`config.mk`:
```
export PLATFORM = ihp-sg13g2
export DESIGN_NAME = com_fifo_rd_pack
export DESIGN_NICKNAME = d
export VERILOG_FILES = /design/src/rtl/com_fifo_rd_pack.sv
export SDC_FILE = /design/constraint.sdc
export NUM_CORES = 1
export LEC_CHECK = 0
export BUFFER_PORTS_ARGS = -buffer_cell sg13g2_buf_4
export CAP_MARGIN = 40
export CORE_ASPECT_RATIO = 0.75
export CORE_MARGIN = 25
export CORE_UTILIZATION = 40
export CTS_CLUSTER_SIZE = 5
export DETAILED_ROUTE_END_ITERATION = 8
export GPL_ROUTABILITY_DRIVEN = 0
export GPL_TIMING_DRIVEN = 0
export SKIP_LAST_GASP = 1
export SLEW_MARGIN = 20
export SYNTH_ARGS = -nofsm -noshare
export SYNTH_HDL_FRONTEND = slang
export SYNTH_SLANG_ARGS = --single-unit
```
`constraint.sdc`:
```
create_clock -name clk -period 1.3 [get_ports clk]
set_clock_uncertainty 0.1 [all_clocks]
set_input_delay 0.195 -clock clk [delete_from_list [all_inputs] [get_ports clk]]
set_output_delay 0.195 -clock clk [all_outputs]
set_load 0.02 [all_outputs]
```
`src/rtl/com_fifo_rd_pack.sv`:
```
// com_fifo_rd_pack: pops DW-bit words from a show-ahead FIFO and packs RATIO of them into one registered OW-bit beat
module com_fifo_rd_pack #(
    parameter int DW    = 8,
    parameter int RATIO = 4,
    parameter int OW    = DW*RATIO,
    parameter int CW    = $clog2(RATIO+1)
) (
    input  logic          clk,
    input  logic          rst_n,
    input  logic          clear,
    output logic          fifo_rd_en,
    input  logic [DW-1:0] fifo_rd_data,
    input  logic          fifo_rd_empty,
    input  logic          flush,
    output logic          o_valid,
    input  logic          o_ready,
    output logic [OW-1:0] o_data,
    output logic [CW-1:0] o_bcnt,
    output logic          busy
);
    localparam int IW = $clog2(RATIO);
    localparam int AW = (RATIO-1)*DW;

    logic [IW-1:0] idx;
    logic [AW-1:0] acc;
    logic [AW-1:0] acc_m;
    logic          flush_pend;
    logic          slot_free;
    logic          last;
    logic          emit;

    assign slot_free  = !o_valid || o_ready;
    assign last       = idx == IW'(RATIO-1);
    assign fifo_rd_en = !clear && !fifo_rd_empty && !flush_pend && !(last && !slot_free);
    assign emit       = flush_pend && idx != '0 && slot_free;
    assign busy       = idx != '0 || o_valid || flush_pend;

    // keep only the words gathered for the current beat; stale slots read as zero
    always_comb begin
        acc_m = '0;
        for (int i = 0; i < RATIO-1; i++)
            acc_m[i*DW +: DW] = (IW'(i) < idx) ? acc[i*DW +: DW] : '0;
    end

    // word accumulator, slot index and pending-flush flag
    always_ff @(posedge clk or negedge rst_n) begin
        if (!rst_n) begin
            idx        <= '0;
            acc        <= '0;
            flush_pend <= 1'b0;
        end else if (clear) begin
            idx        <= '0;
            acc        <= '0;
            flush_pend <= 1'b0;
        end else begin
            if (fifo_rd_en && !last) begin
                acc[idx*DW +: DW] <= fifo_rd_data;
                idx               <= idx + 1'b1;
            end else if ((fifo_rd_en && last) || emit) begin
                idx <= '0;
            end
            if (!flush_pend)
                flush_pend <= flush;
            else if (idx == '0 || slot_free)
                flush_pend <= 1'b0;
        end
    end

    // output beat register: load full or partial beat, hold under back-pressure, zero when idle
    always_ff @(posedge clk or negedge rst_n) begin
        if (!rst_n) begin
            o_valid <= 1'b0;
            o_data  <= '0;
            o_bcnt  <= '0;
        end else if (clear) begin
            o_valid <= 1'b0;
            o_data  <= '0;
            o_bcnt  <= '0;
        end else if (fifo_rd_en && last) begin
            o_valid <= 1'b1;
            o_data  <= {fifo_rd_data, acc};
            o_bcnt  <= CW'(RATIO);
        end else if (emit) begin
            o_valid <= 1'b1;
            o_data  <= {{DW{1'b0}}, acc_m};
            o_bcnt  <= CW'(idx);
        end else if (o_ready) begin
            o_valid <= 1'b0;
            o_data  <= '0;
            o_bcnt  <= '0;
        end
    end
endmodule

```
=== After elaboration in Yosys (flattened, before gate mapping) ===
Cells that the tools add are included.

* Register bits after elaboration: 63
* Output and inout bits: 38
* Logic and storage cells: 63
* Input bits: 14

* Shift operators: 2
* Add/subtract/negate cells: 2
* Equal/unequal tests: 1
* Magnitude comparators: 3
* Multiplexer cells: 24
* Reduce and logical (&&, ||, !) cells: 25

{| class="wikitable"
|+ Operator list
! operator !! number
|-
| $mux 32 || 4
|-
| $mux 24 || 2
|-
| $neg 5->34 || 1
|-
| $shift 8x34->24 const A || 1
|-
| $shiftx 8x34->24 || 1
|-
| $bwmux 24 || 1
|-
| $mux 8 || 3
|-
| $mux 3 || 4
|-
| $logic_and 1x1->1 || 8
|-
| $logic_not 1->1 || 7
|-
| $mux 1 || 7
|-
| $mux 2 || 3
|-
| $logic_or 1x1->1 || 5
|-
| $lt 1x2->1 const A || 2
|-
| $reduce_bool 2->1 || 2
|-
| $reduce_bool 4->1 || 1
|-
| $reduce_bool 3->1 || 1
|-
| $add 2x1->2 const B || 1
|-
| $eq 2x2->1 const B || 1
|-
| $logic_not 2->1 || 1
|-
| $lt 2x2->1 const A || 1
|}

=== Logic depth before layout (Yosys ltp) ===
Gate-level depths: netlist of run 1.

* Depth in word-level cells: 11
* Depth in mapped cells: 6
* Gate-level depth less buffers: 4

=== Least setup slack after synthesis of run 1 ===
Ideal clock, no wire load.

* Path type: reg-to-reg
* From: reg o_valid
* To: reg o_data[28]
* Arrival time: 0.867 ns
* Data required time: 1.083 ns
* Stages on the path, launching flop included: 6
* Period minus slack after synthesis: 1.084 ns
* Slack: 0.216 ns
* Buffers on the path: 1
* Library setup time: 0.117 ns
* Path through: dfrbpq_1 > nor2b_1 > nor3_2 > buf_8 > and4_1 > a21o_1

* Cells in the longest elaborated chain, start to end: 9
* Elaborated cells between the ends (all ways): 12
* Those cells by class: 3 x mux; 9 x reduce/logical

{| class="wikitable"
|+ RTL lines
! what !! RTL line !! source
|-
| from (decl) || 15 || <nowiki>output logic o_valid,</nowiki>
|-
| from (signal assigned) || 72 || <nowiki>o_valid <= 1'b0;</nowiki>
|-
| from (signal assigned) || 76 || <nowiki>o_valid <= 1'b0;</nowiki>
|-
| from (signal assigned) || 80 || <nowiki>o_valid <= 1'b1;</nowiki>
|-
| $logic_not 1->1 (*) || 32 || <nowiki>assign slot_free = !o_valid || o_ready;</nowiki>
|-
| $logic_or 1x1->1 (*) || 32 ||
|-
| $logic_not 1->1 || 34 || <nowiki>assign fifo_rd_en = !clear && !fifo_rd_empty && !flush_pend && !(last && !slot_free);</nowiki>
|-
| $logic_and 1x1->1 || 34 ||
|-
| $logic_not 1->1 || 34 ||
|-
| $logic_and 1x1->1 || 34 ||
|-
| $logic_and 1x1->1 || 79 || <nowiki>end else if (fifo_rd_en && last) begin</nowiki>
|-
| $mux 32 || 79 ||
|-
| $mux 32 || 75 || <nowiki>end else if (clear) begin</nowiki>
|-
| to (signal assigned) || 81 || <nowiki>o_data <= {fifo_rd_data, acc};</nowiki>
|-
| to (signal assigned) || 85 || <nowiki>o_data <= {{DW{1'b0}}, acc_m};</nowiki>
|-
| to (decl) || 17 || <nowiki>output logic [OW-1:0] o_data,</nowiki>
|}

Every way passes the cells marked *; elsewhere a longest branch is shown, timed or not.
A chain may end at the register's enable or synchronous reset.

=== Final worst setup path of run 1 ===
* From: reg flush_pend
* To: out fifo_rd_en

* Cells in the longest elaborated chain, start to end: 3

{| class="wikitable"
|+ RTL lines
! what !! RTL line !! source
|-
| from (decl) || 27 || <nowiki>logic flush_pend;</nowiki>
|-
| from (signal assigned) || 63 || <nowiki>flush_pend <= flush;</nowiki>
|-
| $logic_not 1->1 || -- ||
|-
| $logic_and 1x1->1 (2 in series) || 34 ||
|-
| to (decl) || 11 || <nowiki>output logic fifo_rd_en,</nowiki>
|}

No other way between the ends.

==> results of run 1 <==
[cell type report]
cell class                      instances  area share [%]
Clock inverter                          1         0.07612
Buffer                                 15           2.614
Multi-Input combinational cell        174           27.86
Sequential cell                        63           43.24
Inverter                               11          0.9388
Clock buffer                           17           5.481
Timing Repair Buffer                  104           19.79
[placed cells by master (no fill, tap or decap), drive strengths merged]
master	netlist	final
dlygate4sd3	0	11
or3	1	1
dfrbpq	63	63
mux2	24	24
o21ai	4	4
nor2	6	6
nor2b	28	28
inv	11	12
nor3	11	11
nand2b	6	6
a22oi	2	2
and2	8	8
or2	1	1
nand3b	2	2
nand3	4	4
a21o	26	26
a21oi	13	13
nand2	20	20
xnor2	1	1
and4	16	16
buf	18	125
nor4	1	1
[per-stage QoR]
stage          setup slack, ns  setup TNS (ns)  instance area, µm²
3_3_place_gp           0.07751               0                6096
3_5_place_dp           -0.2835          -6.285                6278
6_report               0.02063               0                7151
2_1_floorplan           0.2156               0                5371
5_1_grt               -0.06239         -0.1607                7151
4_1_cts               0.004013               0                7033
[power breakdown]
group | switching, mW | internal [mW] | total (mW)
Combinational | 0.170 | 0.179 | 0.350
Sequential | 0.0152 | 2.67 | 2.68
Clock | 0.545 | 0.927 | 1.47
Total | 0.731 | 3.78 | 4.51
[state kept, by name (all words and copies together) (netlist names)]
| signal | flops |
|---|---|
| acc | 24 |
| flush_pend | 1 |
| idx | 2 |
| o_bcnt | 3 |
| o_data | 32 |
| o_valid | 1 |
[logic make-up after synthesis]
kind of cell           after synthesis
XOR/XNOR                             1
flip-flops                          63
multiplexers                        24
buffers and inverters               29
AND/OR/NAND/NOR                    104
AO/OA/AOI/OAI                       45
[worst max path at each step]
stage / end / cells past startpoint
5_1_grt: fifo_rd_en / 5
6_report: fifo_rd_en / 5
2_1_floorplan: o_data[28]$_DFFE_PN0P_ / 5
3_5_place_dp: o_data[19]$_DFFE_PN0P_ / 8
3_3_place_gp: o_data[21]$_DFFE_PN0P_ / 6
4_1_cts: busy / 4
[critical path, delay by kind of cell, from the launching register on]
kind                   cells  cell delay, ns
flip-flops                 1            0.20
buffers and inverters      2            0.18
AND/OR/NAND/NOR            2            0.17
AO/OA/AOI/OAI              1            0.09
[layer usage]
| metal | wire (µm) | vias up |
|---|---|---|
| Metal5 | 0 | - |
| Metal4 | 163 | 0 |
| Metal3 | 5494 | 28 |
| Metal2 | 5812 | 1067 |
| Metal1 | - | 1200 |
[timing repair]
action                                 CTS  global route
setup buffers                           15             5
endpoints found under the hold margin   10             0
setup endpoints to repair               36            30
resized for setup                       22            15
pin swaps                                5             8
hold buffers                            11             0
==> flow_summary_export.csv, run 1 <==
group,metric,value,unit
place,port_buffers,50,
global_route,metal2_usage,13.60,%
layout,final_nets,400,
synthesis,syn_avg_cell_area,20.19,µm²
synthesis,yosysWarnings,1,
run_status,violations,"max-fanout violations",
floorplanning,dieHeight,150.4,µm
hold_path,hold_path_end,"o_bcnt[2]$_DFFE_PN0P_",
place,dpl.hpwl,8.331,mm
synthesis,synth_area_leaders,"dfrbpq_1, mux2_1, a21o_1",
setup_path,crit_path_start_kind,"flip-flop",
sta,hold_viol_final,0,
cts,cts_tree,"done",
global_route,grt_pass1_wl,17.58,mm
synthesis,synthSimpleGateAreaFrac,18.89,%
run_status,status,"finished, violations left",
setup_path,path_max_fanout,4,
hold_path,holdPathStages,3,
flow_run,drv_cap,0,
sta,min_period,1.279,ns
floorplanning,taps,0,
layout,antenna-diode-count,0,
synthesis,synthXorXnorAreaFrac,0.2703,%
cts,clkTransAtPathRegs,0.03,ns
floorplanning,start_util,41.10,%
layout,drive_above_1_share,26.23,%
cts,h-tree-depth,4,
layout,area_growth_syn_to_layout,33.14,%
sta,grt_setup_unrepaired,"yes",
cts,clkLatencyLatePin,0.33,ns
synthesis,syn-num-nets,280,
hold_path,min_path_type,"primary input to flip-flop",
hold_path,hp-start,"fifo_rd_empty",
global_route,overflow,0,
setup_path,cp.arrival,0.98,ns
sta,fmax,0.7816,GHz
synthesis,synth.most_common_cell,"dfrbpq_1",
setup_path,reg2reg_depth,7,
synthesis,syn_area,5371,µm²
route,wl_per_cell,29.79,µm
route,via_per_inst,5.961,
synthesis,syn_inst,266,
sta,drv_slew,0,
global_route,busiest_layer,"Metal2",
floorplanning,dieArea,27630,µm²
cts,cts.sinks,63,
sta,fin_crit_sh,98.41,%
floorplanning,coreArea,13070,µm²
setup_path,critical_path.startpoint,"flush_pend$_DFF_PN0_",
cts,root_buffer,"buf_4",
global_route,metal4_usage,0,%
setup_path,crit_path_max_incr_delay,0.20,ns
route,drt_first_pass_iters,4,
synthesis,synth_cell_types,29,
route,drc,0,
route,wl,11.47,mm
global_route,use_metal3,9.967,%
floorplanning,num_io_pins,52,
layout,multiInputGateArea,1992,µm²
floorplanning,rows,26,
synthesis,ys_seq_area_share,57.47,%
setup_path,r2r-start,"flush_pend$_DFF_PN0_",
global_route,grt_max_degree,17,
synthesis,ys_dominant_reg_cell,"dfrbpq_1",
sta,relSlewSlack,88.18,%
synthesis,synth_top_area_cell,"dfrbpq_1",
layout,fillerInstances,697,
floorplanning,fp.dieW,183.8,µm
layout,seq_area,3092,µm²
route,drtIter0Drc,140,
place,place_inst,341,
sta,hold_slack,0.02331,ns
cts,clockBufferDepth,2,
synthesis,synth_comb_area_leader,"simple AND/OR/NAND/NOR gates",
layout,fin_util,54.72,%
setup_path,cp.required,1.00,ns
setup_path,critPathSlowestCell,"dfrbpq_2",
synthesis,yosysTopAreaCellShare,57.47,%
sta,finalSetupViolCount,0,
pwr,power.total,4.507,mW
setup_path,worst_r2r_endpoint,"acc[17]$_DFFE_PN0P_",
synthesis,synth_compound_area_share,9.526,%
layout,stdcell_count,385,
pwr,leakagePower,430.4,nW
global_route,grt_pass1_vias,2552,
synthesis,synthTopCellsByCount,"dfrbpq_1, nor2b_1, a21o_1",
setup_path,crit_path_end_kind,"output port",
route,vias,2295,
setup_path,reg2reg_slack,0.06,ns
global_route,track_usage,5.785,%
setup_path,path_cells,"nor2_2 -> buf_8 -> nand2b_1 -> a21oi_2 -> buf_8",
sta,worst_slew_pin_slew,0.2963,ns
sta,drv_fanout,1,
cts,cts_buffers,17,
setup_path,path_class,"flip-flop to output port",
setup_path,path_common_cell,"buf_8",
pwr,ir_drop,0.007711,V
pwr,power_density,630.3,nW/µm²
synthesis,ys_ff_latch,63,
route,postRouteAntennaNets,0,
synthesis,synthMuxAreaShare,8.108,%
global_route,antenna_found_initial,0,
Power figures use the tool's default switching activity.
==> inputs of run 2 (changes only) <==
--- a/config.mk
+++ b/config.mk
@@ -14,6 +14,7 @@
 export DETAILED_ROUTE_END_ITERATION = 8
 export GPL_ROUTABILITY_DRIVEN = 0
 export GPL_TIMING_DRIVEN = 0
+export PLACE_DENSITY_LB_ADDON = 0.3
 export SKIP_LAST_GASP = 1
 export SLEW_MARGIN = 20
 export SYNTH_ARGS = -nofsm -noshare
==> run 2 against run 1 <==
Flip-flop and latch count stayed put. The run still ends with max-fanout violations unresolved. Sequential share of layout area grew 0.077 points. Clock power barely moved. Routed wire length rose by 1.2%. Critical endpoint is now busy. Largest cell class unchanged. Critical path depth is 2 lower. Sequential power about the same.
==> flow_summary_export.csv, run 2 (synthesized netlist as in run 1, its figures left out) <==
group,metric,value,unit
run_status,status,"finished, violations left",
run_status,violations,"max-fanout violations",
sta,layout_setup_ws,0.02266,ns
layout,top_regs,"o_data x32, acc x24, o_bcnt x3",
sta,hold_viol_final,0,
floorplanning,dieHeight,150.4,µm
flow_run,drv_cap,0,
sta,grt_setup_unrepaired,"yes",
global_route,grt_pass1_vias,2539,
route,postRouteAntennaNets,0,
setup_path,cp.required,1.00,ns
hold_path,holdPathStages,3,
route,wl,11.61,mm
place,port_buffers,50,
sta,fmax,0.7829,GHz
layout,regMostFlops,"o_data",
sta,hold_slack,0.02608,ns
route,wl_metal2,5.885,mm
cts,root_buffer,"buf_4",
cts,h-tree-depth,4,
pwr,power.total,4.487,mW
setup_path,worst_r2r_endpoint,"o_data[2]$_DFFE_PN0P_",
floorplanning,rows,26,
layout,design_area,7138,µm²
global_route,track_usage,5.901,%
floorplanning,coreArea,13070,µm²
floorplanning,start_util,41.10,%
floorplanning,fp.dieW,183.8,µm
layout,area_growth_syn_to_layout,32.91,%
hold_path,min_path_type,"primary input to flip-flop",
route,via_per_inst,5.939,
route,drt_first_pass_iters,4,
route,route.metal4.wl,98,µm
layout,layout_commonest_cell,"dfrbpq_1",
sta,relSlewSlack,87.14,%
place,postPlaceCellArea,6285,µm²
layout,drive_above_1_share,26.60,%
global_route,grt_max_degree,17,
sta,drv_fanout,1,
sta,drv_slew,0,
sta,fin_crit_sh,98.26,%
floorplanning,num_io_pins,52,
cts,cts_tree,"done",
cts,cts.sinks,63,
cts,cts_buffers,17,
place,post-place-ws,-0.3110,ns
setup_path,path_max_fanout,5,
setup_path,crit_path_end_kind,"output port",
setup_path,critical_path.startpoint,"idx[0]$_DFFE_PN0P_",
route,wl_per_cell,29.69,µm
setup_path,reg2reg_slack,0.05,ns
setup_path,cp.arrival,0.98,ns
route,dr_wl_metal3,5.625,mm
route,vias,2322,
floorplanning,dieArea,27630,µm²
route,drc,0,
layout,fin_util,54.62,%
route,drtIter0Drc,86,
global_route,antenna_found_initial,0,
setup_path,r2r-start,"flush_pend$_DFF_PN0_",
setup_path,reg2reg_depth,7,
cts,clkTransAtPathRegs,0.03,ns
floorplanning,taps,0,
hold_path,hp-start,"fifo_rd_empty",
global_route,overflow,0,
pwr,leakagePower,429.8,nW
setup_path,crit_path_start_kind,"flip-flop",
place,dpl.hpwl,8.525,mm
pwr,power_density,628.6,nW/µm²
layout,final_cell_mix,"dfrbpq_1, buf_4, buf_1, buf_8, nor2b_1",
cts,clkLatencyLatePin,0.33,ns
layout,largest_reg_flops,32,
setup_path,path_class,"flip-flop to output port",
cts,clockBufferDepth,2,
pwr,ir_drop,0.007704,V
layout,antenna-diode-count,0,
sta,min_period,1.277,ns
sta,worst_slew_pin_slew,0.3224,ns
global_route,grt_pass1_wl,17.84,mm
layout,final_nets,406,
hold_path,hold_path_end,"o_bcnt[2]$_DFFE_PN0P_",
sta,finalSetupViolCount,0,
-- run 2: cell types whose count changed in the layout (fill, tap and decap cells not counted) --
cell | before | now
buf_4 | 52 | 54
buf_2 | 7 | 10
buf_1 | 37 | 40
buf_16 | 2 | 0
-- run 2: critical path: stages, from the launching register on --
cell and delay [ns]:
dfrbpq_2 0.21, or2_1 0.16, or3_1 0.19, buf_8 0.09
-- run 2: where the power goes --
| part | internal (mW) | switching [mW] |
|---|---|---|
| Clock | 0.928 | 0.528 |
| Sequential | 2.67 | 0.0140 |
| Combinational | 0.175 | 0.172 |
-- run 2: layer usage --
layer   global-route usage [%]  vias up  part of all wire [%]
Metal1                       -     1221                     -
Metal4                       0        0                  0.84
Metal5                       0        -                     0
Metal2                   13.76     1084                    51
Metal3                   10.24       17                    48
-- run 2: area by class of cell --
cell class	count	area [µm²]
clock buffer	17	391.9
buffer	16	225.0
multi-input combinational	174	1992
inverter	11	67.13
sequential	63	3092
clock inverter	1	5.443
timing repair buffer	109	1364
fill	698	5929
-- run 2: timing repair --
item | 4_1_cts | 5_1_grt
setup buffers | 15 | 8
hold buffers | 11 | 0
endpoints found under the setup margin | 36 | 43
gates resized for setup | 20 | 14
endpoints found under the hold margin | 10 | 0
pin swaps | 5 | 5
-- run 2: how the worst max path moves through the flow --
stage,to,slack (ns),cells after the start
detailed placement,o_data[9]$_DFFE_PN0P_,-0.31,8
global placement,o_data[14]$_DFFE_PN0P_,0.04,6
floorplan,o_data[28]$_DFFE_PN0P_,0.22,5
global route,fifo_rd_en,-0.04,5
CTS,busy,-0.01,4
finish,busy,0.02,3
-- run 2: metrics by stage --
stage          TNS [ns]  cells
6_report              0    391
5_1_grt         -0.1015    391
4_1_cts        -0.01358    384
3_5_place_dp     -7.440    342
3_3_place_gp          0    316
2_1_floorplan         0    266
==> inputs of run 3 (changes only) <==
--- a/config.mk
+++ b/config.mk
@@ -10,6 +10,7 @@
 export CORE_ASPECT_RATIO = 0.75
 export CORE_MARGIN = 25
 export CORE_UTILIZATION = 40
+export CTS_BUF_LIST = sg13g2_buf_8
 export CTS_CLUSTER_SIZE = 5
 export DETAILED_ROUTE_END_ITERATION = 8
 export GPL_ROUTABILITY_DRIVEN = 0
==> run 3 against run 2 <==
The run still ends with max-fanout violations unresolved. Total power is 0.23% higher. Critical path depth is 3 higher. Cell count is 3.3% lower. Routed wire length is 1.1% lower. Largest cell class unchanged.
==> flow_summary_export.csv, run 3 (synthesized netlist as in run 1, its figures left out) <==
group,metric,value,unit
pwr,sw_frac_of_total,15.86,%
cts,clkLatencyLatePin,0.22,ns
setup_path,crit_path_start_kind,"flip-flop",
pwr,p_int,3.783,mW
route,drtIter0Drc,86,
layout,area_growth_syn_to_layout,29.73,%
pwr,p_clk_share,32.9,%
setup_path,crit_family,"buffers and inverters",
setup_path,reg2reg_slack,0.05,ns
hold_path,min_path_type,"primary input to flip-flop",
cts,cts.sinks,63,
setup_path,crit_path_end_kind,"output port",
sta,drv_slew,0,
layout,regMostFlops,"o_data",
global_route,grt_pass1_wl,17.52,mm
sta,drv_fanout,1,
floorplanning,dieHeight,150.4,µm
pwr,p_sw,0.7132,mW
run_status,status,"finished, violations left",
pwr,pwr-share-comb,7.4,%
sta,fin_crit_sh,97.58,%
sta,fmax,0.7883,GHz
layout,final_cell_mix,"dfrbpq_1, buf_4, buf_1, buf_8, nor2b_1",
route,via_per_inst,6.183,
layout,top_regs,"o_data x32, acc x24, o_bcnt x3",
setup_path,cp.arrival,0.97,ns
setup_path,critPathBufInv,3,
setup_path,critical_path.startpoint,"flush_pend$_DFF_PN0_",
sta,min_period,1.269,ns
sta,finalSetupTns,0,ns
floorplanning,fp.dieW,183.8,µm
setup_path,crit_path_max_incr_delay,0.21,ns
flow_run,drv_cap,0,
route,wl_metal2,5.834,mm
pwr,leakagePower,437.7,nW
cts,clkTransAtPathRegs,0.03,ns
route,postRouteAntennaNets,0,
global_route,grt_max_degree,17,
global_route,track_usage,5.807,%
setup_path,path_class,"flip-flop to output port",
sta,grt_setup_unrepaired,"yes",
route,drt_first_pass_iters,4,
setup_path,path_cells,"nor2_2 -> buf_2 -> buf_4 -> nand2b_1 -> a21oi_2 -> buf_8",
route,wl_per_cell,30.39,µm
floorplanning,coreArea,13070,µm²
place,dpl.hpwl,8.525,mm
sta,worst_slew_pin_slew,0.3145,ns
floorplanning,start_util,41.10,%
cts,hold_buffers,0,
route,vias,2337,
pwr,power_density,645.4,nW/µm²
place,port_buffers,50,
layout,antenna-diode-count,0,
layout,layout_commonest_cell,"dfrbpq_1",
pwr,pwr-share-seq,59.8,%
cts,h-tree-depth,4,
global_route,antenna_found_initial,0,
pwr,ir_drop,0.004331,V
cts,root_buffer,"buf_8",
route,route.metal4.wl,178,µm
layout,final_nets,393,
route,drc,0,
global_route,overflow,0,
hold_path,hp-start,"flush",
place,post-place-ws,-0.3110,ns
route,dr_wl_metal3,5.469,mm
floorplanning,num_io_pins,52,
sta,finalSetupViolCount,0,
layout,drive_above_1_share,26.46,%
floorplanning,rows,26,
route,wl,11.49,mm
layout,largest_reg_flops,32,
run_status,violations,"max-fanout violations",
global_route,grt_pass1_vias,2484,
sta,layout_setup_ws,0.03140,ns
sta,hold_viol_final,0,
sta,relSlewSlack,87.46,%
setup_path,critPathSlowestCell,"dfrbpq_2",
setup_path,path_max_fanout,8,
cts,clockBufferDepth,2,
setup_path,r2r-start,"idx[0]$_DFFE_PN0P_",
floorplanning,taps,0,
cts,cts_buffers,17,
cts,cts_tree,"done",
setup_path,cp.required,1.00,ns
floorplanning,dieArea,27630,µm²
run 3: cell type report:
class	count	area, µm²
Inverter	11	67.13
Clock inverter	1	5.443
Multi-Input combinational cell	174	1989
Timing Repair Buffer	95	1196
Clock buffer	17	401.0
Buffer	17	217.7
Fill cell	702	6100
Sequential cell	63	3092
run 3: power groups by stage:
stage,clock [mW],sequential (mW),combinational [mW]
2_1_floorplan,0,2.71,0.149
3_3_place_gp,0,2.71,0.256
3_5_place_dp,0,2.71,0.278
4_1_cts,1.50,2.69,0.299
5_1_grt,1.58,2.69,0.358
6_report,1.48,2.69,0.331
run 3: path summary, 6_finish.rpt:
| check | to | cells past startpoint |
|---|---|---|
| worst max register to register | o_data[2]$_DFFE_PN0P_ | 8 |
| worst min register to register | acc[0]$_DFFE_PN0P_ | 2 |
| worst min-delay path | flush_pend$_DFF_PN0_ | 3 |
| max in group asynchronous | o_data[21]$_DFFE_PN0P_ | 5 |
| min in group asynchronous | idx[1]$_DFFE_PN0P_ | 3 |
| worst max-delay path | fifo_rd_en | 6 |
run 3: worst register-to-register path: stages, from the launching register on:
cell and delay [ns]:
dfrbpq_2 0.21, buf_1 0.09, or2_1 0.09, buf_1 0.10
a22oi_1 0.10, nor2_1 0.08, buf_4 0.12, buf_8 0.09
mux2_1 0.16
run 3: routing by layer:
| metal | track usage (%) | share of wire [%] |
|---|---|---|
| Metal2 | 13.53 | 51 |
| Metal5 | 0 | 0.044 |
| Metal4 | 0 | 1.5 |
| Metal3 | 10.09 | 48 |
run 3: repair_timing:
action                                  CTS  global route
pin swaps                                 4             5
gates resized for setup                  19            11
endpoints found under the hold margin     0             0
endpoints found under the setup margin   36            39
setup buffers                             9            11
run 3: metrics by stage:
step / hold slack, ns / total power, mW / area (µm²) / util [%] / cells
final: 0.05483 / 4.497 / 6967 / 53.32 / 378
after global routing: 0.03803 / 4.628 / 6967 / 53.32 / 378
after CTS: 0.04351 / 4.483 / 6804 / 52.07 / 368
after detailed placement: 0.1885 / 2.986 / 6285 / 48.10 / 342
after global placement: 0.1875 / 2.962 / 6096 / 46.65 / 316
after floorplan: 0.1755 / 2.856 / 5371 / - / 266
